This design was run with a modified .lib file in place of the original IHP SG13G2 PDK's. Gate delays, capacitances and power were changed (see the excerpt below), so these are not the results of the original IHP SG13G2. The PDK's .lef, .gds and wire RC files are unchanged.

<file path="src/rtl/network_interface_if.sv">
// Bundles the PE-side and router-side ports of network_interface.
// Valid/ready: a flit moves on every rising edge where both valid and ready are high; valid must not wait on ready.
interface network_interface_if #(
    parameter int FLIT_W = 20,
    parameter int CNT_W  = 16
);
    logic [FLIT_W-1:0] pe_tx_flit;
    logic              pe_tx_valid;
    logic              pe_tx_ready;
    logic [FLIT_W-1:0] pe_rx_flit;
    logic              pe_rx_valid;
    logic              pe_rx_ready;
    logic [FLIT_W-1:0] net_o;
    logic              net_vo;
    logic              net_ci;
    logic [FLIT_W-1:0] net_i;
    logic              net_vi;
    logic              net_co;
    logic              overflow;
    logic [CNT_W-1:0]  tx_count;
    logic [CNT_W-1:0]  rx_count;

    modport slave (
        input  pe_tx_flit, pe_tx_valid, output pe_tx_ready,
        output pe_rx_flit, pe_rx_valid, input  pe_rx_ready,
        output net_o, net_vo, input net_ci,
        input  net_i, net_vi, output net_co,
        output overflow, tx_count, rx_count
    );

    modport master (
        output pe_tx_flit, pe_tx_valid, input  pe_tx_ready,
        input  pe_rx_flit, pe_rx_valid, output pe_rx_ready,
        input  net_o, net_vo, output net_ci,
        output net_i, net_vi, input  net_co,
        input  overflow, tx_count, rx_count
    );
endinterface

</file>
<file path="src/rtl/network_interface.sv">
// NoC network interface: credit-based inject path toward the router, buffered eject path toward the PE.
module network_interface #(
    parameter int FLIT_W    = 20,
    parameter int INJ_DEPTH = 4,
    parameter int EJ_DEPTH  = 4,
    parameter int CREDITS   = 4,
    parameter int CNT_W     = 16
) (
    input  logic                             clk,
    input  logic                             rst,
    network_interface_if.slave               bus,
    output logic [$clog2(CREDITS+1)-1:0]     credit_count
);
    localparam int IAW = $clog2(INJ_DEPTH);
    localparam int EAW = $clog2(EJ_DEPTH);
    localparam int CW  = $clog2(CREDITS + 1);

    // ---------------- inject path ----------------
    logic [FLIT_W-1:0] inj_mem [INJ_DEPTH];
    logic [IAW:0]      inj_wr;
    logic [IAW:0]      inj_rd;
    logic              inj_empty;
    logic              inj_full;
    logic              push_tx;
    logic              send;
    logic [CW-1:0]     credit;
    logic [CW-1:0]     credit_next;
    logic [FLIT_W-1:0] net_o_q;
    logic              net_vo_q;
    logic [CNT_W-1:0]  tx_cnt;

    assign inj_empty       = (inj_wr == inj_rd);
    assign inj_full        = (inj_wr[IAW] != inj_rd[IAW]) && (inj_wr[IAW-1:0] == inj_rd[IAW-1:0]);
    assign push_tx         = bus.pe_tx_valid && !inj_full;
    assign send            = !inj_empty && (credit != '0);
    assign bus.pe_tx_ready = !inj_full;

    always_ff @(posedge clk) begin
        if (push_tx) inj_mem[inj_wr[IAW-1:0]] <= bus.pe_tx_flit;
    end

    // A credit coinciding with a send cancels out; credits beyond CREDITS are ignored.
    always_comb begin
        credit_next = credit;
        unique case ({send, bus.net_ci})
            2'b10:   credit_next = credit - 1'b1;
            2'b01:   if (credit != CW'(CREDITS)) credit_next = credit + 1'b1;
            default: credit_next = credit;
        endcase
    end

    always_ff @(posedge clk or negedge rst) begin
        if (!rst) begin
            inj_wr   <= '0;
            inj_rd   <= '0;
            credit   <= CW'(CREDITS);
            net_o_q  <= '0;
            net_vo_q <= 1'b0;
            tx_cnt   <= '0;
        end else begin
            credit   <= credit_next;
            net_vo_q <= send;
            if (push_tx) inj_wr <= inj_wr + 1'b1;
            if (send) begin
                inj_rd  <= inj_rd + 1'b1;
                net_o_q <= inj_mem[inj_rd[IAW-1:0]];
                tx_cnt  <= tx_cnt + 1'b1;
            end
        end
    end

    assign bus.net_o    = net_o_q;
    assign bus.net_vo   = net_vo_q;
    assign bus.tx_count = tx_cnt;
    assign credit_count = credit;

    // ---------------- eject path ----------------
    logic [FLIT_W-1:0] ej_mem [EJ_DEPTH];
    logic [EAW:0]      ej_wr;
    logic [EAW:0]      ej_rd;
    logic              ej_empty;
    logic              ej_full;
    logic              pop;
    logic              accept;
    logic              drop;
    logic              net_co_q;
    logic              overflow_q;
    logic [CNT_W-1:0]  rx_cnt;

    assign ej_empty = (ej_wr == ej_rd);
    assign ej_full  = (ej_wr[EAW] != ej_rd[EAW]) && (ej_wr[EAW-1:0] == ej_rd[EAW-1:0]);
    assign pop      = !ej_empty && bus.pe_rx_ready;
    // When full, a same-cycle pop frees the slot the write lands in.
    assign accept   = bus.net_vi && (!ej_full || pop);
    assign drop     = bus.net_vi && ej_full && !pop;

    always_ff @(posedge clk) begin
        if (accept) ej_mem[ej_wr[EAW-1:0]] <= bus.net_i;
    end

    always_ff @(posedge clk or negedge rst) begin
        if (!rst) begin
            ej_wr      <= '0;
            ej_rd      <= '0;
            net_co_q   <= 1'b0;
            overflow_q <= 1'b0;
            rx_cnt     <= '0;
        end else begin
            net_co_q <= pop;
            if (accept) begin
                ej_wr  <= ej_wr + 1'b1;
                rx_cnt <= rx_cnt + 1'b1;
            end
            if (pop)  ej_rd      <= ej_rd + 1'b1;
            if (drop) overflow_q <= 1'b1;
        end
    end

    assign bus.pe_rx_flit  = ej_mem[ej_rd[EAW-1:0]];
    assign bus.pe_rx_valid = !ej_empty;
    assign bus.net_co      = net_co_q;
    assign bus.overflow    = overflow_q;
    assign bus.rx_count    = rx_cnt;
endmodule

</file>
<file path="src/flat_wrapper.sv">
// flat-port wrapper written by rule: the top's interface ports become plain ports
module network_interface_flat 
#(
    parameter int FLIT_W    = 20,
    parameter int INJ_DEPTH = 4,
    parameter int EJ_DEPTH  = 4,
    parameter int CREDITS   = 4,
    parameter int CNT_W     = 16
)
  (clk, rst, credit_count, bus_pe_tx_flit, bus_pe_tx_valid, bus_pe_tx_ready, bus_pe_rx_flit, bus_pe_rx_valid, bus_pe_rx_ready, bus_net_o, bus_net_vo, bus_net_ci, bus_net_i, bus_net_vi, bus_net_co, bus_overflow, bus_tx_count, bus_rx_count);
  network_interface_if #(.FLIT_W(FLIT_W), .CNT_W(CNT_W)) bus_i ();
  input  logic clk;
  input  logic rst;
  output logic [$clog2(CREDITS+1)-1:0] credit_count;
  input wire logic [$bits(bus_i.pe_tx_flit)-1:0] bus_pe_tx_flit;
  input wire logic [$bits(bus_i.pe_tx_valid)-1:0] bus_pe_tx_valid;
  output wire logic [$bits(bus_i.pe_tx_ready)-1:0] bus_pe_tx_ready;
  output wire logic [$bits(bus_i.pe_rx_flit)-1:0] bus_pe_rx_flit;
  output wire logic [$bits(bus_i.pe_rx_valid)-1:0] bus_pe_rx_valid;
  input wire logic [$bits(bus_i.pe_rx_ready)-1:0] bus_pe_rx_ready;
  output wire logic [$bits(bus_i.net_o)-1:0] bus_net_o;
  output wire logic [$bits(bus_i.net_vo)-1:0] bus_net_vo;
  input wire logic [$bits(bus_i.net_ci)-1:0] bus_net_ci;
  input wire logic [$bits(bus_i.net_i)-1:0] bus_net_i;
  input wire logic [$bits(bus_i.net_vi)-1:0] bus_net_vi;
  output wire logic [$bits(bus_i.net_co)-1:0] bus_net_co;
  output wire logic [$bits(bus_i.overflow)-1:0] bus_overflow;
  output wire logic [$bits(bus_i.tx_count)-1:0] bus_tx_count;
  output wire logic [$bits(bus_i.rx_count)-1:0] bus_rx_count;
  assign bus_i.pe_tx_flit = bus_pe_tx_flit;
  assign bus_i.pe_tx_valid = bus_pe_tx_valid;
  assign bus_pe_tx_ready = bus_i.pe_tx_ready;
  assign bus_pe_rx_flit = bus_i.pe_rx_flit;
  assign bus_pe_rx_valid = bus_i.pe_rx_valid;
  assign bus_i.pe_rx_ready = bus_pe_rx_ready;
  assign bus_net_o = bus_i.net_o;
  assign bus_net_vo = bus_i.net_vo;
  assign bus_i.net_ci = bus_net_ci;
  assign bus_i.net_i = bus_net_i;
  assign bus_i.net_vi = bus_net_vi;
  assign bus_net_co = bus_i.net_co;
  assign bus_overflow = bus_i.overflow;
  assign bus_tx_count = bus_i.tx_count;
  assign bus_rx_count = bus_i.rx_count;
  network_interface #(.FLIT_W(FLIT_W), .INJ_DEPTH(INJ_DEPTH), .EJ_DEPTH(EJ_DEPTH), .CREDITS(CREDITS), .CNT_W(CNT_W)) u_core (.clk(clk), .rst(rst), .bus(bus_i), .credit_count(credit_count));
endmodule
</file>
<file path="config.mk">
export PLATFORM = ihp-sg13g2
export DESIGN_NAME = network_interface_flat
export DESIGN_NICKNAME = d
export VERILOG_FILES = /design/src/rtl/network_interface_if.sv /design/src/rtl/network_interface.sv /design/src/flat_wrapper.sv
export SDC_FILE = /design/constraint.sdc
export NUM_CORES = 1
export LEC_CHECK = 0
export ABC_AREA = 1
export BUFFER_PORTS_ARGS = -buffer_cell sg13g2_buf_2
export CORE_MARGIN = 17
export CORE_UTILIZATION = 52
export CTS_CLUSTER_DIAMETER = 40
export DETAILED_ROUTE_END_ITERATION = 10
export LIB_FILES = /design/modified/sg13g2_stdcell_typ_1p20V_25C.lib
export MAX_ROUTING_LAYER = Metal4
export PLACE_DENSITY = 0.88
export SLEW_MARGIN = 20
export SYNTH_ARGS = -nofsm -noshare
export SYNTH_HDL_FRONTEND = slang
export SYNTH_SLANG_ARGS = --single-unit
</file>
<file path="constraint.sdc">
create_clock -name clk -period 1.5 [get_ports clk]
set_input_delay 0.15 -clock clk [delete_from_list [all_inputs] [get_ports clk]]
set_output_delay 0.15 -clock clk [all_outputs]
set_load 0.05 [all_outputs]
</file>
<file path="ihp-sg13g2_excerpts/config.mk">
# From ihp-sg13g2/config.mk (excerpt)
# The design's config.mk overrides what is set with ?=.
export DONT_USE_CELLS += \
sg13g2_lgcp_1 \
sg13g2_sighold \
sg13g2_slgcp_1 \
sg13g2_dfrbp_2
export MIN_ROUTING_LAYER    ?= Metal2
export MAX_ROUTING_LAYER    ?= Metal5
</file>
<file path="ihp-sg13g2_excerpts/tech.lef">
# From ihp-sg13g2/lef/sg13g2_tech.lef (excerpt)
LAYER Metal2
  TYPE ROUTING ;
  DIRECTION VERTICAL ;
  PITCH 0.48 ;
  WIDTH 0.20 ;
END Metal2
LAYER Metal3
  TYPE ROUTING ;
  DIRECTION HORIZONTAL ;
  PITCH 0.42 ;
  WIDTH 0.20 ;
END Metal3
LAYER Metal4
  TYPE ROUTING ;
  DIRECTION VERTICAL ;
  PITCH 0.48 ;
  WIDTH 0.20 ;
END Metal4
LAYER Metal5
  TYPE ROUTING ;
  DIRECTION HORIZONTAL ;
  PITCH 0.42 ;
  WIDTH 0.20 ;
END Metal5
# From ihp-sg13g2/lef/sg13g2_stdcell.lef (excerpt)
SITE CoreSite
  CLASS CORE ;
  SIZE 0.48 BY 3.78 ;
END CoreSite
</file>
<file path="ihp-sg13g2_excerpts/setRC.tcl">
# From ihp-sg13g2/setRC.tcl (excerpt)
# Resistance in kohm and capacitance in pF, per um of wire. Final timing uses extracted values instead.
set_layer_rc -layer Metal2 -resistance 2.53519E-03 -capacitance 1.69121E-04
set_layer_rc -layer Metal3 -resistance 1.54329E-03 -capacitance 1.82832E-04
set_layer_rc -layer Metal4 -resistance 6.31424E-04 -capacitance 1.66454E-04
set_layer_rc -layer Metal5 -resistance 6.84051E-04 -capacitance 8.57431E-05
set_wire_rc -signal -resistance 2.07259E-03 -capacitance 1.73072E-04
set_wire_rc -clock -resistance 2.48603E-03 -capacitance 1.44812E-04
</file>
<file path="ihp-sg13g2_excerpts/modified/cells.lib">
/* modified .lib (not the original values) */
/* Excerpt of the modified library that the flow read. It holds, for a selection of cell families,
   the type with the most instances after synthesis (run 1). Some cells of the worst setup path
   after layout (run 1) are included. Some of that path's arcs have their delay table, with only the
   index points near the path's slews and loads. The other tables are samples, cut to their first
   index points. Other cells, attributes and tables are omitted. */
/* /design/modified/sg13g2_stdcell_typ_1p20V_25C.lib (modified) */
library (sg13g2_stdcell_typ_1p20V_25C) {
  delay_model : table_lookup;
  capacitive_load_unit (1,pf);
  leakage_power_unit : "1pW";
  time_unit : "1ns";
  voltage_unit : "1V";
  input_threshold_pct_fall : 50;
  input_threshold_pct_rise : 50;
  nom_voltage : 1.2;
  output_threshold_pct_fall : 50;
  output_threshold_pct_rise : 50;
  slew_lower_threshold_pct_fall : 20;
  slew_lower_threshold_pct_rise : 20;
  slew_upper_threshold_pct_fall : 80;
  slew_upper_threshold_pct_rise : 80;
  power_lut_template (POWER_7x7ds1) {
    variable_1 : input_transition_time;
    variable_2 : total_output_net_capacitance;
  }
  lu_table_template (TIMING_DELAY_7x7ds1) {
    variable_1 : input_net_transition;
    variable_2 : total_output_net_capacitance;
  }
  power_lut_template (passive_POWER_7x1ds1) {
    variable_1 : input_transition_time;
  }
  cell (sg13g2_a21o_1) {
    area : 12.7008;
    cell_leakage_power : 79.148;
    pin (X) {
      direction : "output";
      function : "((A1*A2)+B1)";
      timing () {
        related_pin : "A1";
        timing_sense : positive_unate;
        timing_type : combinational;
        cell_rise (TIMING_DELAY_7x7ds1) {
          index_1 ("0.0186, 0.0966");
          index_2 ("0.001, 0.0234, 0.039");
          values ( \
            "0.0807687, 0.15146, 0.195473", \
            "0.116643, 0.187459, 0.231451" \
          );
        }
      }
    }
    pin (A1) {
      direction : "input";
      capacitance : 0.00334262;
      rise_capacitance : 0.00333328;
      fall_capacitance : 0.00335198;
    }
    pin (A2) {
      direction : "input";
      capacitance : 0.00345303;
      rise_capacitance : 0.00350721;
      fall_capacitance : 0.00339883;
    }
    pin (B1) {
      direction : "input";
      capacitance : 0.0032369;
      rise_capacitance : 0.00331603;
      fall_capacitance : 0.00315779;
    }
  }
  cell (sg13g2_and2_1) {
    area : 9.072;
    cell_leakage_power : 127.977;
    pin (X) {
      direction : "output";
      function : "(A*B)";
      timing () {
        related_pin : "A";
        timing_sense : positive_unate;
        timing_type : combinational;
        cell_rise (TIMING_DELAY_7x7ds1) {
          index_1 ("0.0186, 0.0966, 0.174");
          index_2 ("0.001, 0.0234");
          values ( \
            "0.100109, 0.203974", \
            "0.148716, 0.25405", \
            "0.180613, 0.287194" \
          );
        }
      }
    }
    pin (A) {
      direction : "input";
      capacitance : 0.00241543;
      rise_capacitance : 0.00241715;
      fall_capacitance : 0.0024137;
    }
    pin (B) {
      direction : "input";
      capacitance : 0.00240931;
      rise_capacitance : 0.00246002;
      fall_capacitance : 0.0023586;
    }
  }
  cell (sg13g2_buf_2) {
    area : 9.072;
    cell_leakage_power : 110.742;
    pin (X) {
      direction : "output";
      function : "A";
    }
    pin (A) {
      direction : "input";
      capacitance : 0.00345742;
      rise_capacitance : 0.00351516;
      fall_capacitance : 0.00339969;
    }
  }
  cell (sg13g2_buf_8) {
    area : 23.5872;
    pin (X) {
      direction : "output";
      function : "A";
      timing () {
        related_pin : "A";
        timing_sense : positive_unate;
        timing_type : combinational;
        cell_rise (TIMING_DELAY_7x7ds1) {
          index_1 ("0.0186, 0.0966, 0.174");
          index_2 ("0.001, 0.1872");
          values ( \
            "0.0899513, 0.207225", \
            "0.150822, 0.269989", \
            "0.190424, 0.312752" \
          );
        }
        cell_fall (TIMING_DELAY_7x7ds1) {
          index_1 ("0.0966, 0.174, 0.3294");
          index_2 ("0.001, 0.1872");
          values ( \
            "0.161319, 0.268791", \
            "0.201149, 0.312105", \
            "0.258685, 0.377511" \
          );
        }
      }
    }
    pin (A) {
      direction : "input";
      capacitance : 0.0113068;
      rise_capacitance : 0.0114957;
      fall_capacitance : 0.011118;
    }
  }
  cell (sg13g2_dfrbpq_1) {
    area : 48.9888;
    cell_leakage_power : 449.254;
    pin (Q) {
      direction : "output";
      function : "IQ";
    }
    pin (CLK) {
      direction : "input";
      capacitance : 0.00307434;
      rise_capacitance : 0.00329598;
      fall_capacitance : 0.00281577;
      internal_power () {
        rise_power (passive_POWER_7x1ds1) {
          index_1 ("0.0186, 0.0966, 0.174");
          values ( \
            "0.0134771, 0.0130058, 0.013038" \
          );
        }
      }
    }
    pin (D) {
      direction : "input";
      capacitance : 0.00157578;
      rise_capacitance : 0.00156458;
      fall_capacitance : 0.00158699;
    }
    pin (RESET_B) {
      direction : "input";
      capacitance : 0.00564619;
      rise_capacitance : 0.00565721;
      fall_capacitance : 0.005637;
    }
    ff (IQ,IQN) {
      clear : "RESET_B'";
      clocked_on : "CLK";
      next_state : "D";
    }
  }
  cell (sg13g2_dfrbpq_2) {
    area : 50.8032;
    pin (Q) {
      direction : "output";
      function : "IQ";
      timing () {
        related_pin : "CLK";
        timing_sense : non_unate;
        timing_type : rising_edge;
        cell_rise (TIMING_DELAY_7x7ds1) {
          index_1 ("0.0186, 0.0966, 0.174");
          index_2 ("0.001, 0.0468, 0.078");
          values ( \
            "0.252893, 0.36126, 0.427034", \
            "0.309592, 0.417945, 0.48367", \
            "0.34838, 0.456709, 0.522371" \
          );
        }
      }
    }
    pin (CLK) {
      direction : "input";
      capacitance : 0.00308476;
      rise_capacitance : 0.00330677;
      fall_capacitance : 0.00282574;
    }
    pin (D) {
      direction : "input";
      capacitance : 0.00157984;
      rise_capacitance : 0.0015688;
      fall_capacitance : 0.0015909;
    }
    pin (RESET_B) {
      direction : "input";
      capacitance : 0.0056951;
      rise_capacitance : 0.0057066;
      fall_capacitance : 0.00568552;
    }
    ff (IQ,IQN) {
      clear : "RESET_B'";
      clocked_on : "CLK";
      next_state : "D";
    }
  }
  cell (sg13g2_inv_1) {
    area : 5.4432;
    cell_leakage_power : 34.6518;
    pin (Y) {
      direction : "output";
      function : "!(A)";
      timing () {
        related_pin : "A";
        timing_sense : negative_unate;
        timing_type : combinational;
        cell_rise (TIMING_DELAY_7x7ds1) {
          index_1 ("0.0186, 0.0966");
          index_2 ("0.001, 0.0234");
          values ( \
            "0.0207703, 0.0857459", \
            "0.0402317, 0.128653" \
          );
        }
      }
    }
    pin (A) {
      direction : "input";
      capacitance : 0.0026954;
      rise_capacitance : 0.00274405;
      fall_capacitance : 0.00264677;
    }
  }
  cell (sg13g2_mux2_1) {
    area : 18.144;
    cell_leakage_power : 234.022;
    pin (X) {
      direction : "output";
      function : "(!S*A0)+(S*A1)";
      timing () {
        related_pin : "A0";
        timing_sense : positive_unate;
        timing_type : combinational;
        cell_rise (TIMING_DELAY_7x7ds1) {
          index_1 ("0.0186, 0.0966");
          index_2 ("0.001, 0.0234, 0.039");
          values ( \
            "0.101091, 0.191455, 0.248255", \
            "0.146533, 0.237323, 0.294246" \
          );
        }
      }
    }
    pin (A0) {
      direction : "input";
      capacitance : 0.00316983;
      rise_capacitance : 0.00321823;
      fall_capacitance : 0.00312141;
    }
    pin (A1) {
      direction : "input";
      capacitance : 0.00328846;
      rise_capacitance : 0.00333667;
      fall_capacitance : 0.00324024;
    }
    pin (S) {
      direction : "input";
      capacitance : 0.00575735;
      rise_capacitance : 0.00581011;
      fall_capacitance : 0.00570459;
    }
  }
  cell (sg13g2_nand2_1) {
    area : 7.2576;
    cell_leakage_power : 43.0602;
    pin (Y) {
      direction : "output";
      function : "!(A*B)";
      internal_power () {
        related_pin : "B";
        rise_power (POWER_7x7ds1) {
          index_1 ("0.0186, 0.0966, 0.174");
          index_2 ("0.001, 0.0234");
          values ( \
            "0.00145779, 0.00156805", \
            "0.00134379, 0.00146632", \
            "0.00143073, 0.00142023" \
          );
        }
      }
    }
    pin (A) {
      direction : "input";
      capacitance : 0.00363627;
      rise_capacitance : 0.00368883;
      fall_capacitance : 0.00358372;
    }
    pin (B) {
      direction : "input";
      capacitance : 0.00375243;
      rise_capacitance : 0.003901;
      fall_capacitance : 0.00360385;
    }
  }
  cell (sg13g2_nand2b_1) {
    area : 9.072;
    pin (Y) {
      direction : "output";
      function : "!(!A_N*B)";
      timing () {
        related_pin : "B";
        timing_sense : negative_unate;
        timing_type : combinational;
        cell_fall (TIMING_DELAY_7x7ds1) {
          index_1 ("0.0186, 0.0966, 0.174");
          index_2 ("0.001, 0.0234");
          values ( \
            "0.0329342, 0.11528", \
            "0.0532171, 0.14613", \
            "0.0656205, 0.172983" \
          );
        }
      }
    }
    pin (A_N) {
      direction : "input";
      capacitance : 0.00282515;
      rise_capacitance : 0.00286285;
      fall_capacitance : 0.00278745;
    }
    pin (B) {
      direction : "input";
      capacitance : 0.00381197;
      rise_capacitance : 0.00396107;
      fall_capacitance : 0.00366287;
    }
  }
  cell (sg13g2_o21ai_1) {
    area : 9.072;
    cell_leakage_power : 120.308;
    pin (Y) {
      direction : "output";
      function : "!((A1+A2)*B1)";
      timing () {
        related_pin : "A1";
        timing_sense : negative_unate;
        timing_type : combinational;
        cell_rise (TIMING_DELAY_7x7ds1) {
          index_1 ("0.0186, 0.0966, 0.174");
          index_2 ("0.001, 0.0234, 0.039");
          values ( \
            "0.0588205, 0.196792, 0.291266", \
            "0.0839065, 0.225308, 0.320031", \
            "0.100218, 0.249713, 0.344783" \
          );
        }
      }
      internal_power () {
        related_pin : "B1";
        rise_power (POWER_7x7ds1) {
          index_1 ("0.0186, 0.0966, 0.174");
          index_2 ("0.001, 0.0234, 0.039");
          values ( \
            "0.00239933, 0.00312693, 0.00311613", \
            "0.00218205, 0.00279254, 0.00284775", \
            "0.00239212, 0.0025876, 0.00278078" \
          );
        }
      }
    }
    pin (A1) {
      direction : "input";
      capacitance : 0.003911;
      rise_capacitance : 0.00401845;
      fall_capacitance : 0.00380355;
    }
    pin (A2) {
      direction : "input";
      capacitance : 0.0038751;
      rise_capacitance : 0.00409195;
      fall_capacitance : 0.00365825;
    }
    pin (B1) {
      direction : "input";
      capacitance : 0.00372317;
      rise_capacitance : 0.00382756;
      fall_capacitance : 0.00361878;
    }
  }
  cell (sg13g2_tiehi) {
    area : 7.2576;
    cell_leakage_power : 34.8397;
    pin (L_HI) {
      direction : "output";
      function : "1";
    }
  }
  cell (sg13g2_xnor2_1) {
    area : 14.5152;
    cell_leakage_power : 194.767;
    pin (Y) {
      direction : "output";
      function : "!(A^B)";
      timing () {
        related_pin : "A";
        timing_sense : non_unate;
        timing_type : combinational;
        cell_rise (TIMING_DELAY_7x7ds1) {
          index_1 ("0.0186, 0.0966");
          index_2 ("0.001, 0.0234");
          values ( \
            "0.070171, 0.240475", \
            "0.1057, 0.281972" \
          );
        }
      }
    }
    pin (A) {
      direction : "input";
      capacitance : 0.00624019;
      rise_capacitance : 0.00627703;
      fall_capacitance : 0.00620335;
    }
    pin (B) {
      direction : "input";
      capacitance : 0.00564802;
      rise_capacitance : 0.00567167;
      fall_capacitance : 0.00562438;
    }
  }
}
</file>
Results with the modified .lib:
After elaboration in Yosys (flattened, before gate mapping) --
Memories as Yosys holds them, arrays and structs flattened. A register that Yosys moved wholly into a read port is not among the register bits. Index checks and enable logic that the tools add are counted.
Word-level totals: bits in registers 50, memory bits (writable) 160, input port bits 46, output and inout bits 80, logic and storage cells 54, memories kept 2
Operators by class: add/sub/neg operators 8, eq/ne operators 10, muxes and demuxes 6, reductions and logical operators 18
Memory list:
- u_core.ej_mem | depth 4, width 20, read ports 1, clocked after Yosys merged registers in 0, write ports 1, line network_interface.sv:78 | logic [FLIT_W-1:0] ej_mem [EJ_DEPTH];
- u_core.inj_mem | depth 4, width 20, read ports 1, clocked after Yosys merged registers in 1, write ports 1, line network_interface.sv:19 | logic [FLIT_W-1:0] inj_mem [INJ_DEPTH];
Operators with widths (number):
- $add A16 B1 Y16 const B | 2
- $add A3 B1 Y3 const B | 5
- $logic_and A1 B1 Y1 | 8
- $eq A3 B3 Y1 | 2
- $logic_not A1 Y1 | 6
- $pmux W3 S2 | 1
- $eq A2 B2 Y1 | 2
- $mux W1 | 4
- $mux W3 | 1
- $ne A3 B3 Y1 const B | 1
- $reduce_bool A3 Y1 | 1
- $sub A3 B1 Y3 const B | 1
- $eq A2 B1 Y1 const B | 1
- $eq A2 B2 Y1 const B | 1
- $ne A1 B1 Y1 | 2
- $ne A2 B1 Y1 const B | 1
- $reduce_and A2 Y1 | 1
- $reduce_bool A2 Y1 | 1
- $logic_or A1 B1 Y1 | 1

Longest topological paths before layout --
Gate-level depths: netlist (run 1).
depth after elaboration 7, depth in mapped cells 17

Worst setup path after synthesis (run 1) --
OpenSTA, ideal clock, no wires.
path kind register to register, start reg u_core.inj_rd[0], end mem u_core.inj_mem[1][0], arrival time 1698 ps, path slack -392 ps, cell stages (with the launch flop) 12, path buffers 3, clock period less this slack 1892 ps, path through dfrbpq_1 > buf_8 > nand2_1 > nand2_2 > nand4_1 > nand2_1 > inv_1 > nand3_1 > buf_2 > buf_2 > nand2_1 > o21ai_1
On the way: cells in the longest elaborated chain, start to end 6
Ends and longest elaborated chain:
- start: declaration | line network_interface.sv:21 | logic [IAW:0] inj_rd;
- start signal: assignment | line network_interface.sv:65 | inj_rd <= inj_rd + 1'b1;
- $eq A2 B2 Y1 | line network_interface.sv:33 | assign inj_full = (inj_wr[IAW] != inj_rd[IAW]) && (inj_wr[IAW-1:0] == inj_rd[IAW-1:0]);
- $logic_and A1 B1 Y1 | line network_interface.sv:33
- $logic_not A1 Y1
- named net bus_pe_tx_ready | line flat_wrapper.sv:17 | output wire logic [$bits(bus_i.pe_tx_ready)-1:0] bus_pe_tx_ready;
- $logic_and A1 B1 Y1 | line network_interface.sv:34 | assign push_tx = bus.pe_tx_valid && !inj_full;
- $mux W1 | line network_interface.sv:39 | if (push_tx) inj_mem[inj_wr[IAW-1:0]] <= bus.pe_tx_flit;
- $mux W1 (implied by the code) | line network_interface.sv:39
- end: declaration | line network_interface.sv:19
The timed path passes the listed nets, and every way through them passes these cells.

Worst setup path after layout (run 1) --
start reg u_core.ej_rd[0], end out bus_pe_rx_flit[8]
On the way: cells in the longest elaborated chain, start to end 1
Ends and longest elaborated chain:
- start: declaration | line network_interface.sv:80 | logic [EAW:0] ej_rd;
- start signal: assignment | line network_interface.sv:114 | if (pop) ej_rd <= ej_rd + 1'b1;
- $mem_v2 Z4 W20
- end: declaration | line flat_wrapper.sv:18 | output wire logic [$bits(bus_i.pe_rx_flit)-1:0] bus_pe_rx_flit;
Every way passes these cells.

The excerpt's cells in the synthesized netlist (run 1) --
Instances and area:
- nand2_1 | number 297, area 2155.5 µm²
- dfrbpq_1 | number 230, area 11267.4 µm²
- o21ai_1 | number 167, area 1515.0 µm²
- nand2b_1 | number 83, area 753.0 µm²
- inv_1 | number 78, area 424.6 µm²
- xnor2_1 | number 37, area 537.1 µm²
- buf_2 | number 28, area 254.0 µm²
- mux2_1 | number 20, area 362.9 µm²
- buf_8 | number 12, area 283.0 µm²
- a21o_1 | number 2, area 25.4 µm²
- and2_1 | number 1, area 9.1 µm²
- tiehi | number 1, area 7.3 µm²
- types not in the excerpt (11) | number 160, area 1491.4 µm²
- total | number 1116, area 19085.7 µm²

Cell delays on the worst setup path of the routed design (run 1) --
Extracted parasitics: loads include the wires, and delays are computed at the effective capacitance, not at the whole load.
Launch: path kind register to output, launch clock arrival 0.6215 ns
Arcs:
- dfrbpq_2 | pins CLK->Q, edge in and out rise->rise, input wire delay 0.0000 ns, slew at the input 0.0499 ns, output load 0.0515 pF, cell delay 0.3935 ns
- buf_8 | pins A->X, edge in and out rise->rise, input wire delay 0.0002 ns, slew at the input 0.1682 ns, output load 0.0487 pF, cell delay 0.2182 ns
- buf_8 | pins A->X, edge in and out rise->rise, input wire delay 0.0015 ns, slew at the input 0.0679 ns, output load 0.0115 pF, cell delay 0.1351 ns
- nand2b_1 | pins B->Y, edge in and out rise->fall, input wire delay 0.0001 ns, slew at the input 0.0348 ns, output load 0.0126 pF, cell delay 0.0808 ns
- nand3_1 | pins A->Y, edge in and out fall->rise, input wire delay 0.0003 ns, slew at the input 0.0734 ns, output load 0.0153 pF, cell delay 0.0796 ns
- nand3_1 | pins B->Y, edge in and out rise->fall, input wire delay 0.0004 ns, slew at the input 0.0717 ns, output load 0.0228 pF, cell delay 0.1810 ns
- buf_8 | pins A->X, edge in and out fall->fall, input wire delay 0.0007 ns, slew at the input 0.1791 ns, output load 0.0537 pF, cell delay 0.2342 ns
End of the path: arrival time 1.9477 ns, required time 1.3500 ns, path slack -0.5977 ns

Results with the modified .lib:
==> results of run 1 <==
[per-layer routing]
metal / routed length [µm] / share of wire
Metal2: 30500 / 0.53
Metal3: 19400 / 0.34
Metal4: 7900 / 0.14
Metal5: 0 / 0
[power by group through the flow]
stage / sequential [mW] / combinational [mW] / clock [mW]
floorplan: 16.3 / 5.64 / 0
global placement: 15.7 / 8.56 / 0
detailed placement: 15.8 / 8.89 / 0
CTS: 15.7 / 11.5 / 8.07
global route: 16.2 / 14.1 / 8.50
finish: 16.1 / 13.4 / 8.25
[area by class of cell]
type,count,area (µm²)
inverter,86,550
fill,1073,6910
sequential,230,11300
timing repair buffer,362,6540
clock inverter,17,207
multi-input combinational,734,6740
clock buffer,75,2670
tie,160,1160
[metrics by stage]
stage	util	power, mW	hold WS [ns]	worst slack, ns	cells
3_3_place_gp	0.621	24.3	0.379	-0.0171	1494
6_report	0.809	37.7	0.0409	-0.598	1664
2_1_floorplan	-	22.0	0.296	-0.298	1275
3_5_place_dp	0.621	24.7	0.383	-0.104	1494
4_1_cts	0.781	35.3	0.0194	-0.492	1653
5_1_grt	0.809	38.8	0.0108	-0.663	1664
[final timing paths]
check                      slack (ns)                  from                   end
hold / removal                   0.04       bus_pe_tx_valid      u_core.inj_wr[0]
min in group asynchronous        0.63                   rst   u_core.bus.net_o[4]
hold reg to reg                  0.40  u_core.ej_mem[0][11]  u_core.ej_mem[0][11]
setup / recovery                -0.60       u_core.ej_rd[0]     bus_pe_rx_flit[8]
setup reg to reg                -0.37       u_core.ej_wr[1]   u_core.ej_mem[1][5]
max in group asynchronous        0.19                   rst      u_core.inj_rd[1]
[cell usage in the layout (no fill, tap or decap)]
cell type      netlist  routed
xor2_1               1       1
dfrbpq_2             0      33
dlygate4sd3_1        0      44
buf_2               28     104
a21oi_1              2       2
buf_1               20      54
inv_8                0       7
buf_8               12     154
nand2_1            297     246
nand2b_1            83      83
inv_2                4      17
o21ai_1            167     167
tiehi                1     160
nand4_1             12      12
inv_4                4      14
buf_16               0      76
a21o_1               2       2
xnor2_1             37      37
nand2b_2             1       1
nand3_1            104     104
inv_1               78      65
nand2_2              5      56
and2_1               1       1
dfrbpq_1           230     197
mux2_1              20      20
buf_4                5       5
nand3b_1             2       2
[cell families after synthesis]
logic type / synth area share
AND/OR/NAND/NOR: 0.214
flip-flops: 0.590
AO/OA/AOI/OAI: 0.0817
buffers and inverters: 0.0656
XOR/XNOR: 0.0289
multiplexers: 0.0190
other: 0.000380
[registers in the layout (all words and copies together), names as in the netlist]
signal / cells
u_core.ej_mem: 80
u_core.bus.rx_count: 16
u_core.bus.overflow: 1
u_core.bus.net_vo: 1
u_core.inj_wr: 3
u_core.bus.net_o: 20
u_core.bus.net_co: 1
u_core.credit_count: 3
u_core.inj_rd: 3
u_core.ej_rd: 3
u_core.ej_wr: 3
u_core.inj_mem: 80
u_core.bus.tx_count: 16
[what timing repair did]
item                                   CTS  global route
hold buffers                            44             0
setup endpoints to repair              209           275
pin swaps                               19            14
cloned                                   0             0
setup buffers                           23            19
resized for setup                      265           116
endpoints found under the hold margin  171             0
[critical path: cells and delay by family, from the launching register on]
family                 cells  cell delay (ns)
buffers and inverters      3             0.59
AND/OR/NAND/NOR            3             0.34
flip-flops                 1             0.39
==> impl_metrics.py, run 1 <==
metrics = {
    "run_status": {
        "status": "finished with violations",
        "violations": "setup timing",
    },
    "timing": {
        "finalSetupTns_ns": -44.81,
        "slew_viol_final": 0,
        "fin_ws_ns": -0.598,
        "finalSetupViolCount": 234,
        "max_freq_mhz": 477,
        "timing.final.crit_share": 1.40,
        "hold_violations": 0,
        "worst_slew_pin_slew_ns": 0.469,
        "clock-skew-final_ns": 0.0275,
        "fin_crit_ns": 2.10,
        "fanout_violations": 0,
        "grt_setup_unrepaired": "true",
        "maxSlewHeadroom": 0.813,
    },
    "logic_synthesis": {
        "ys_types": 23,
        "syn_area_mm2": 0.0191,
        "synth_top_area_frac": 0.590,
        "yosys.area.top_type": "dfrbpq_1",
        "yosys-top-cells-count": "nand2_1 (297), dfrbpq_1 (230), o21ai_1 (167), nand3_1 (104), nand2b_1 (83)",
        "seq_area_frac_synth": 0.590,
        "ys_seq_elements": 230,
        "synthCells": 1116,
        "synth_area_per_cell_um2": 17.1,
        "ys_dominant_reg_cell": "dfrbpq_1",
        "synthTopCellsByArea": "dfrbpq_1 (59%), nand2_1 (11%), o21ai_1 (7.9%)",
        "yosys_warnings": 1,
        "synth_most_common_cell": "nand2_1",
    },
    "clock_tree": {
        "cts_root_buf": "buf_8",
        "clk_pin_slew_ns": 0.05,
        "cts_buffers": 54,
        "clk_path_buf_depth": 3,
        "cts.sinks": 230,
        "clock_latency_ns": 0.64,
        "cts_tree": "built",
        "cts_max_level": 3,
    },
    "route": {
        "drt-initial-drc-count": 1191,
        "via_count": 10732,
        "wl_per_cell_um": 34.8,
        "antenna_left": 0,
        "vias_per_cell": 6.45,
        "drc_errors": 0,
        "wl_um": 57800,
        "drtPass1Iterations": 5,
    },
    "setup_path": {
        "critPathMaxFanout": 5,
        "slowest_delay_ns": 0.39,
        "cp_cell_sequence": "buf_8, buf_8, nand2b_1, nand3_1, nand3_1, buf_8",
        "worstPathRequired_ns": 1.35,
        "crit_top_cell": "buf_8",
        "cp.arrival_ns": 1.95,
        "worstSetupPathType": "reg2out",
        "setup.worst_path.start_class": "flip-flop",
        "cp-end-kind": "output port",
        "reg2reg_depth": 12,
        "crit_slowest_cell": "dfrbpq_2",
    },
    "power": {
        "pwr-share-clk": 0.219,
        "leakagePower_nw": 528,
        "ir_drop_mv": 24.1,
        "p_comb_frac": 0.355,
        "seqPwrFrac": 0.427,
        "power_density_mw_per_mm2": 1290,
        "swShare": 0.315,
        "p_sw_mw": 11.9,
        "p_int_mw": 25.9,
    },
    "floorplan": {
        "nWellTaps": 0,
        "num_io_pins": 126,
        "floorplan.initialDensity": 0.529,
        "die-area_mm2": 0.0509,
        "core_mm2": 0.0361,
        "die_h_um": 226,
        "die_w_um": 226,
        "num_rows": 50,
    },
    "grt": {
        "grt.metal3_usage": 0.167,
        "grt_pass1_vias": 10010,
        "grt-ovfl-total": 0,
        "grtUsagemetal4": 0.0187,
        "gr-usage-metal2": 0.384,
        "grt_usage": 0.188,
        "grt_max_degree": 9,
        "antenna_found_initial": 0,
        "busiest_layer": "Metal2",
        "grt_pass1_wl_um": 79300,
    },
    "placement": {
        "port_buffers": 125,
        "place_area_mm2": 0.0224,
        "dp_hpwl_um": 28400,
        "gp_congestion": 0.601,
    },
    "final_layout": {
        "stdcell_area_mm2": 0.0292,
        "syn_to_final_growth_pct": 53.0,
        "diodes": 0,
        "nets": 1674,
        "drive_above_1_share": 0.281,
    },
    "run": {
        "maxCapViolCount": 0,
    },
    "worst_hold_path": {
        "whs_path_depth": 6,
        "hold_path.class": "in2reg",
    },
}
(Power assumes the default switching activity.)
==> inputs of run 2 (changes only) <==
--- a/config.mk
+++ b/config.mk
@@ -8,12 +8,13 @@
 export ABC_AREA = 1
 export BUFFER_PORTS_ARGS = -buffer_cell sg13g2_buf_2
 export CORE_MARGIN = 17
-export CORE_UTILIZATION = 52
+export CORE_UTILIZATION = 59
+export CTS_BUF_LIST = sg13g2_buf_8
 export CTS_CLUSTER_DIAMETER = 40
 export DETAILED_ROUTE_END_ITERATION = 10
 export LIB_FILES = /design/modified/sg13g2_stdcell_typ_1p20V_25C.lib
 export MAX_ROUTING_LAYER = Metal4
-export PLACE_DENSITY = 0.88
+export PLACE_DENSITY = 0.93
 export SLEW_MARGIN = 20
 export SYNTH_ARGS = -nofsm -noshare
 export SYNTH_HDL_FRONTEND = slang
==> constraint.sdc (replaced) <==
create_clock -name clk -period 2.34 [get_ports clk]
set_input_delay 0.234 -clock clk [delete_from_list [all_inputs] [get_ports clk]]
set_output_delay 0.234 -clock clk [all_outputs]
set_load 0.05 [all_outputs]
Results with the modified .lib:
==> run 2 against run 1 <==
The flow now finishes without violations. Sequential share of layout area increased by 8.3 points. Clock power decreased by 60%. Clock skew down 0.0055 ns. Largest cell class unchanged.
==> impl_metrics.py, run 2 (synthesis results as in run 1) <==
metrics = {
    "setup_path": {
        "critPathMaxFanout": 8,
        "setup.worst_path.start_class": "flip-flop",
        "worstPathRequired_ns": 2.70,
        "reg2reg_depth": 13,
        "cp.arrival_ns": 2.64,
        "slowest_delay_ns": 0.45,
        "cp_cell_sequence": "buf_1, nand2_1, nand2_1, nand2_1, inv_1, nand2b_2, nand2_2, inv_4, nand3_1, buf_1, buf_1, nand2_1, o21ai_1",
        "worstSetupPathType": "reg2reg",
        "crit_slowest_cell": "buf_1",
        "cp-end-kind": "flip-flop",
        "crit_top_cell": "nand2_1",
    },
    "grt": {
        "grt-ovfl-total": 0,
        "grt_pass1_wl_um": 63400,
        "antenna_found_initial": 0,
        "grt_usage": 0.163,
        "grt_pass1_vias": 9063,
        "grt_max_degree": 9,
    },
    "timing": {
        "finalSetupViolCount": 0,
        "timing.hold.ws_ns": 0.0333,
        "slew_viol_final": 0,
        "clock-skew-final_ns": 0.0220,
        "max_freq_mhz": 438,
        "fin_crit_ns": 2.29,
        "fanout_violations": 0,
        "worst_slew_pin_slew_ns": 0.460,
        "maxSlewHeadroom": 0.816,
        "hold_violations": 0,
        "timing.final.crit_share": 0.977,
        "fin_ws_ns": 0.0547,
    },
    "clock_tree": {
        "cts_buffers": 50,
        "clk_path_buf_depth": 3,
        "cts_tree": "built",
        "clock_latency_ns": 0.56,
        "cts_root_buf": "buf_8",
        "cts_max_level": 3,
        "clk_pin_slew_ns": 0.06,
        "cts.sinks": 230,
    },
    "placement": {
        "dp_slack_ns": 0.303,
        "place_area_mm2": 0.0214,
        "port_buffers": 125,
        "gp_congestion": 0.604,
        "dp_hpwl_um": 27000,
    },
    "floorplan": {
        "nWellTaps": 0,
        "core_mm2": 0.0319,
        "num_rows": 47,
        "die_h_um": 214,
        "die_w_um": 214,
        "die-area_mm2": 0.0457,
        "floorplan.initialDensity": 0.598,
        "num_io_pins": 126,
    },
    "route": {
        "wl_um": 42600,
        "antenna_left": 0,
        "drc_errors": 0,
        "drt-initial-drc-count": 745,
        "vias_per_cell": 6.01,
        "drtPass1Iterations": 5,
        "wl_per_cell_um": 27.2,
        "via_count": 9426,
    },
    "power": {
        "ir_drop_mv": 12.1,
        "leakagePower_nw": 470,
        "power_density_mw_per_mm2": 791,
    },
    "final_layout": {
        "drive_above_1_share": 0.154,
        "nets": 1580,
        "mostFrequentLayoutCell": "nand2_1",
        "stdcell_area_mm2": 0.0239,
        "fillers": 1154,
        "syn_to_final_growth_pct": 25.3,
        "diodes": 0,
        "layout_common_cells": "nand2_1 (297), dfrbpq_1 (229), o21ai_1 (167)",
    },
    "worst_hold_path": {
        "whs_path_depth": 4,
        "hold_path.class": "in2reg",
    },
    "run_status": {
        "status": "finished clean",
    },
    "run": {
        "maxCapViolCount": 0,
    },
}
run 2: worst paths after layout:
path / endpoint / startpoint / slack, ns
max: u_core.ej_mem[0][16] / u_core.ej_rd[0] / 0.05
min: u_core.credit_count[1] / bus_net_ci / 0.03
max reg2reg: u_core.ej_mem[0][16] / u_core.ej_rd[0] / 0.05
min reg2reg: u_core.inj_mem[1][14] / u_core.inj_mem[1][14] / 0.41
max in group asynchronous: u_core.inj_rd[0] / rst / 1.30
min in group asynchronous: u_core.bus.overflow / rst / 0.11
run 2: power by group:
part           total (mW)  internal, mW  switching (mW)
combinational        5.50          1.80            3.70
sequential           10.1          9.33           0.809
clock                3.29          1.91            1.38
run 2: layout make-up:
class	instances	area, µm²	share of cell area
inverters	86	504	0.0211
tie cells	160	1160	0.0486
multi-input cells	734	6560	0.274
clock buffers	65	1530	0.0641
flip-flops and latches	230	11300	0.471
repair buffers	272	2720	0.114
clock inverters	21	167	0.00698
run 2: timing repair:
item | CTS | global route
setup buffers | 0 | 3
resized for setup | 15 | 9
cloned | 0 | 0
endpoints found under the hold margin | 161 | 0
setup endpoints to repair | 14 | 16
hold buffers | 43 | 0
run 2: metal layers:
layer   vias to the layer above  share of wire  global-route usage  wire length, µm
Metal1                     4503              -                   -                -
Metal2                     4370           0.54               0.326            23100
Metal3                      553           0.37               0.155            15800
Metal4                        0          0.087             0.00945             3720
Metal5                        -              0                   -                0
run 2: worst max-delay path: cells and delay by family (launching register included):
kind | cells | cell delay, ns
simple gates | 7 | 0.54
compound gates | 1 | 0.07
buf+inv | 5 | 1.08
flops | 1 | 0.39
run 2: through the flow:
step                utilization  setup TNS [ns]  cells  power [mW]
CTS                       0.748               0   1565        18.6
finish                    0.750               0   1568        18.9
global route              0.750          -0.210   1568        19.6
global placement          0.670               0   1435        14.9
detailed placement        0.671               0   1436        15.2
floorplan                     -               0   1275        13.9
==> inputs of run 3 (changes only) <==
--- a/config.mk
+++ b/config.mk
@@ -5,7 +5,6 @@
 export SDC_FILE = /design/constraint.sdc
 export NUM_CORES = 1
 export LEC_CHECK = 0
-export ABC_AREA = 1
 export BUFFER_PORTS_ARGS = -buffer_cell sg13g2_buf_2
 export CORE_MARGIN = 17
 export CORE_UTILIZATION = 59
@@ -14,7 +13,7 @@
 export DETAILED_ROUTE_END_ITERATION = 10
 export LIB_FILES = /design/modified/sg13g2_stdcell_typ_1p20V_25C.lib
 export MAX_ROUTING_LAYER = Metal4
-export PLACE_DENSITY = 0.93
+export PLACE_DENSITY = 0.88
 export SLEW_MARGIN = 20
 export SYNTH_ARGS = -nofsm -noshare
 export SYNTH_HDL_FRONTEND = slang
Results with the modified .lib:
==> run 3 against run 2 <==
Fmax decreased by 0.14%. Non-clock buffer count decreased by 37. Die area decreased by 2.9%. Count of clock-buffer cells in the layout decreased by 2. Largest cell class unchanged.
==> impl_metrics.py, run 3 <==
metrics = {
    "clock_tree": {
        "clk_path_buf_depth": 3,
        "cts_setup_buffers": 0,
        "cts_root_buf": "buf_8",
        "cts.sinks": 230,
        "clock_latency_ns": 0.56,
        "cts_buffers": 50,
        "cts_max_level": 3,
        "cts_tree": "built",
        "clk_pin_slew_ns": 0.05,
    },
    "logic_synthesis": {
        "synth_most_common_cell": "dfrbpq_1",
        "synth-xor-area-share": 0.0418,
        "ys_seq_elements": 230,
        "syn_area_mm2": 0.0184,
        "synth_comb_area_leader": "multiplexers",
        "yosys-top-cells-count": "dfrbpq_1 (230), mux2_1 (182), mux4_1 (40), xnor2_1 (39), nand4_1 (24)",
        "synth.area.mux_share": 0.262,
        "yosys.area.top_type": "dfrbpq_1",
        "synthSimpleGateAreaFrac": 0.0486,
        "yosys_warnings": 1,
        "seq_area_frac_synth": 0.612,
        "synth_top_area_frac": 0.612,
        "ys_dominant_reg_cell": "dfrbpq_1",
        "synth_compound_area_frac": 0.00354,
        "synth_area_per_cell_um2": 28.0,
        "synthCells": 657,
        "synthTopCellsByArea": "dfrbpq_1 (61%), mux2_1 (18%), mux4_1 (8.3%)",
        "ys_types": 32,
    },
    "setup_path": {
        "worstPathRequired_ns": 2.11,
        "critPathMaxFanout": 8,
        "cp_cell_sequence": "buf_2, buf_4, mux4_1, buf_2",
        "worstSetupPathType": "reg2out",
        "cp-end-kind": "output port",
        "crit_slowest_cell": "buf_4",
        "setup.worst_path.start_class": "flip-flop",
        "crit_top_cell": "buf_2",
        "cp.arrival_ns": 2.05,
        "slowest_delay_ns": 0.35,
    },
    "route": {
        "wl_um": 31800,
        "drt-initial-drc-count": 308,
        "antenna_left": 0,
        "vias_per_cell": 5.82,
        "top_layer": "Metal4",
        "wl_metal4_um": 600,
        "via_count": 6324,
        "wl_per_cell_um": 29.3,
        "metal2Wirelength_um": 18400,
        "dr_wl_metal3_um": 12800,
        "drc_errors": 0,
        "drtPass1Iterations": 4,
    },
    "timing": {
        "max_freq_mhz": 437,
        "finalSetupViolCount": 0,
        "slew_viol_final": 0,
        "worst_slew_pin_slew_ns": 0.676,
        "fin_crit_ns": 2.29,
        "hold_violations": 0,
        "timing.final.crit_share": 0.978,
        "fanout_violations": 0,
        "maxSlewHeadroom": 0.730,
        "clock-skew-final_ns": 0.0223,
        "fin_ws_ns": 0.0514,
        "grt_setup_unrepaired": "true",
        "finalSetupTns_ns": 0,
    },
    "placement": {
        "dp_slack_ns": 0.214,
        "dp_hpwl_um": 22100,
        "port_buffers": 125,
        "gp_congestion": 0.626,
        "dp.cells": 965,
    },
    "final_layout": {
        "layout_common_cells": "dfrbpq_1 (230), mux2_1 (182), tiehi (160)",
        "fin_cells": 1086,
        "drive_above_1_share": 0.203,
        "diodes": 0,
        "syn_to_final_growth_pct": 25.3,
        "fillers": 1094,
        "mostFrequentLayoutCell": "dfrbpq_1",
        "nets": 1102,
        "multiInputGateArea_mm2": 0.00656,
        "regArea_mm2": 0.0113,
    },
    "power": {
        "p_int_mw": 14.5,
        "swShare": 0.261,
        "leakagePower_nw": 469,
        "seqPwrFrac": 0.532,
        "p_comb_frac": 0.308,
        "power_density_mw_per_mm2": 850,
        "pwr-share-clk": 0.160,
        "p_sw_mw": 5.12,
        "ir_drop_mv": 8.09,
    },
    "grt": {
        "grt_pass1_vias": 6946,
        "grt_max_degree": 9,
        "grt_usage": 0.132,
        "grt_pass1_wl_um": 49800,
        "antenna_found_initial": 0,
        "grt-ovfl-total": 0,
    },
    "floorplan": {
        "num_rows": 46,
        "die_w_um": 211,
        "core_mm2": 0.0306,
        "die_h_um": 211,
        "die-area_mm2": 0.0444,
        "nWellTaps": 0,
        "floorplan.initialDensity": 0.601,
        "num_io_pins": 126,
    },
    "run_status": {
        "status": "finished clean",
    },
    "run": {
        "maxCapViolCount": 0,
    },
    "worst_hold_path": {
        "hold_path.class": "in2reg",
    },
}
[run 3: cell types whose count changed after synthesis, sizes merged, moves of 3 or more]
cell / delta
nor4: +9
inv: -74
nand2b: -82
buf: -18
xor2: +13
nand2: -296
mux4: +40
nand4: +12
nand3: -84
and3: +4
o21ai: -165
and2: +7
nor3: +3
mux2: +162
[run 3: layer usage]
metal / track usage / up-vias
Metal5: - / -
Metal4: 0.000498 / 0
Metal3: 0.136 / 101
Metal2: 0.259 / 2915
Metal1: - / 3308
[run 3: logic make-up (layout without fill, tap and decap cells)]
kind of cell	Yosys count	after routing
other cells	1	160
simple gates	86	86
flops	230	230
compound gates	6	6
xor+xnor	53	53
mux	222	222
buf+inv	59	329
[run 3: what timing repair did]
| action | 4_1_cts | 5_1_grt |
|---|---|---|
| pin swaps | 0 | 0 |
| endpoints found under the setup margin | 19 | 22 |
| hold buffers | 33 | 6 |
| resized for setup | 13 | 3 |
| hold endpoints to repair | 99 | 9 |
[run 3: final cells by class]
cell class / count / area share
Clock buffer: 63 / 0.0644
Sequential cell: 230 / 0.488
Tie cell: 160 / 0.0503
Clock inverter: 19 / 0.00590
Multi-Input combinational cell: 367 / 0.284
Timing Repair Buffer: 235 / 0.104
Inverter: 12 / 0.00283
[run 3: power groups by stage]
stage | logic (mW) | registers, mW | clock network [mW]
after floorplan | 4.35 | 10.7 | 0
after global placement | 5.77 | 10.4 | 0
after detailed placement | 5.89 | 10.5 | 0
after CTS | 5.99 | 10.4 | 3.16
after global routing | 6.39 | 10.6 | 3.34
final | 6.04 | 10.4 | 3.14
[run 3: through the flow]
step	util	hold WS, ns	power, mW	instance area, µm²
6_report	0.754	0.0353	19.6	23100
5_1_grt	0.754	0.00217	20.3	23100
4_1_cts	0.750	0.000888	19.6	23000
3_5_place_dp	0.677	0.411	16.4	20700
3_3_place_gp	0.677	0.405	16.2	20700
2_1_floorplan	-	0.380	15.1	19600
[run 3: worst max-delay path, delay by kind of cell, from the launching register on]
kind | cells | cell delay (ns)
buffers and inverters | 3 | 0.93
DFF | 1 | 0.31
muxes | 1 | 0.24
[run 3: path summary, 6_finish.rpt]
check                                         from                 endpoint  slack (ns)  cells after the start
hold reg to reg            u_core.bus.tx_count[15]  u_core.bus.tx_count[15]        0.44                      1
hold / removal                   bus_pe_tx_flit[2]     u_core.inj_mem[2][2]        0.04                      2
setup reg to reg                   u_core.ej_wr[1]     u_core.ej_mem[0][14]        0.16                      6
min in group asynchronous                      rst        u_core.bus.net_vo        0.12                      1
max in group asynchronous                      rst  u_core.bus.tx_count[11]        1.41                      3
setup / recovery                   u_core.ej_rd[1]        bus_pe_rx_flit[5]        0.05                      4
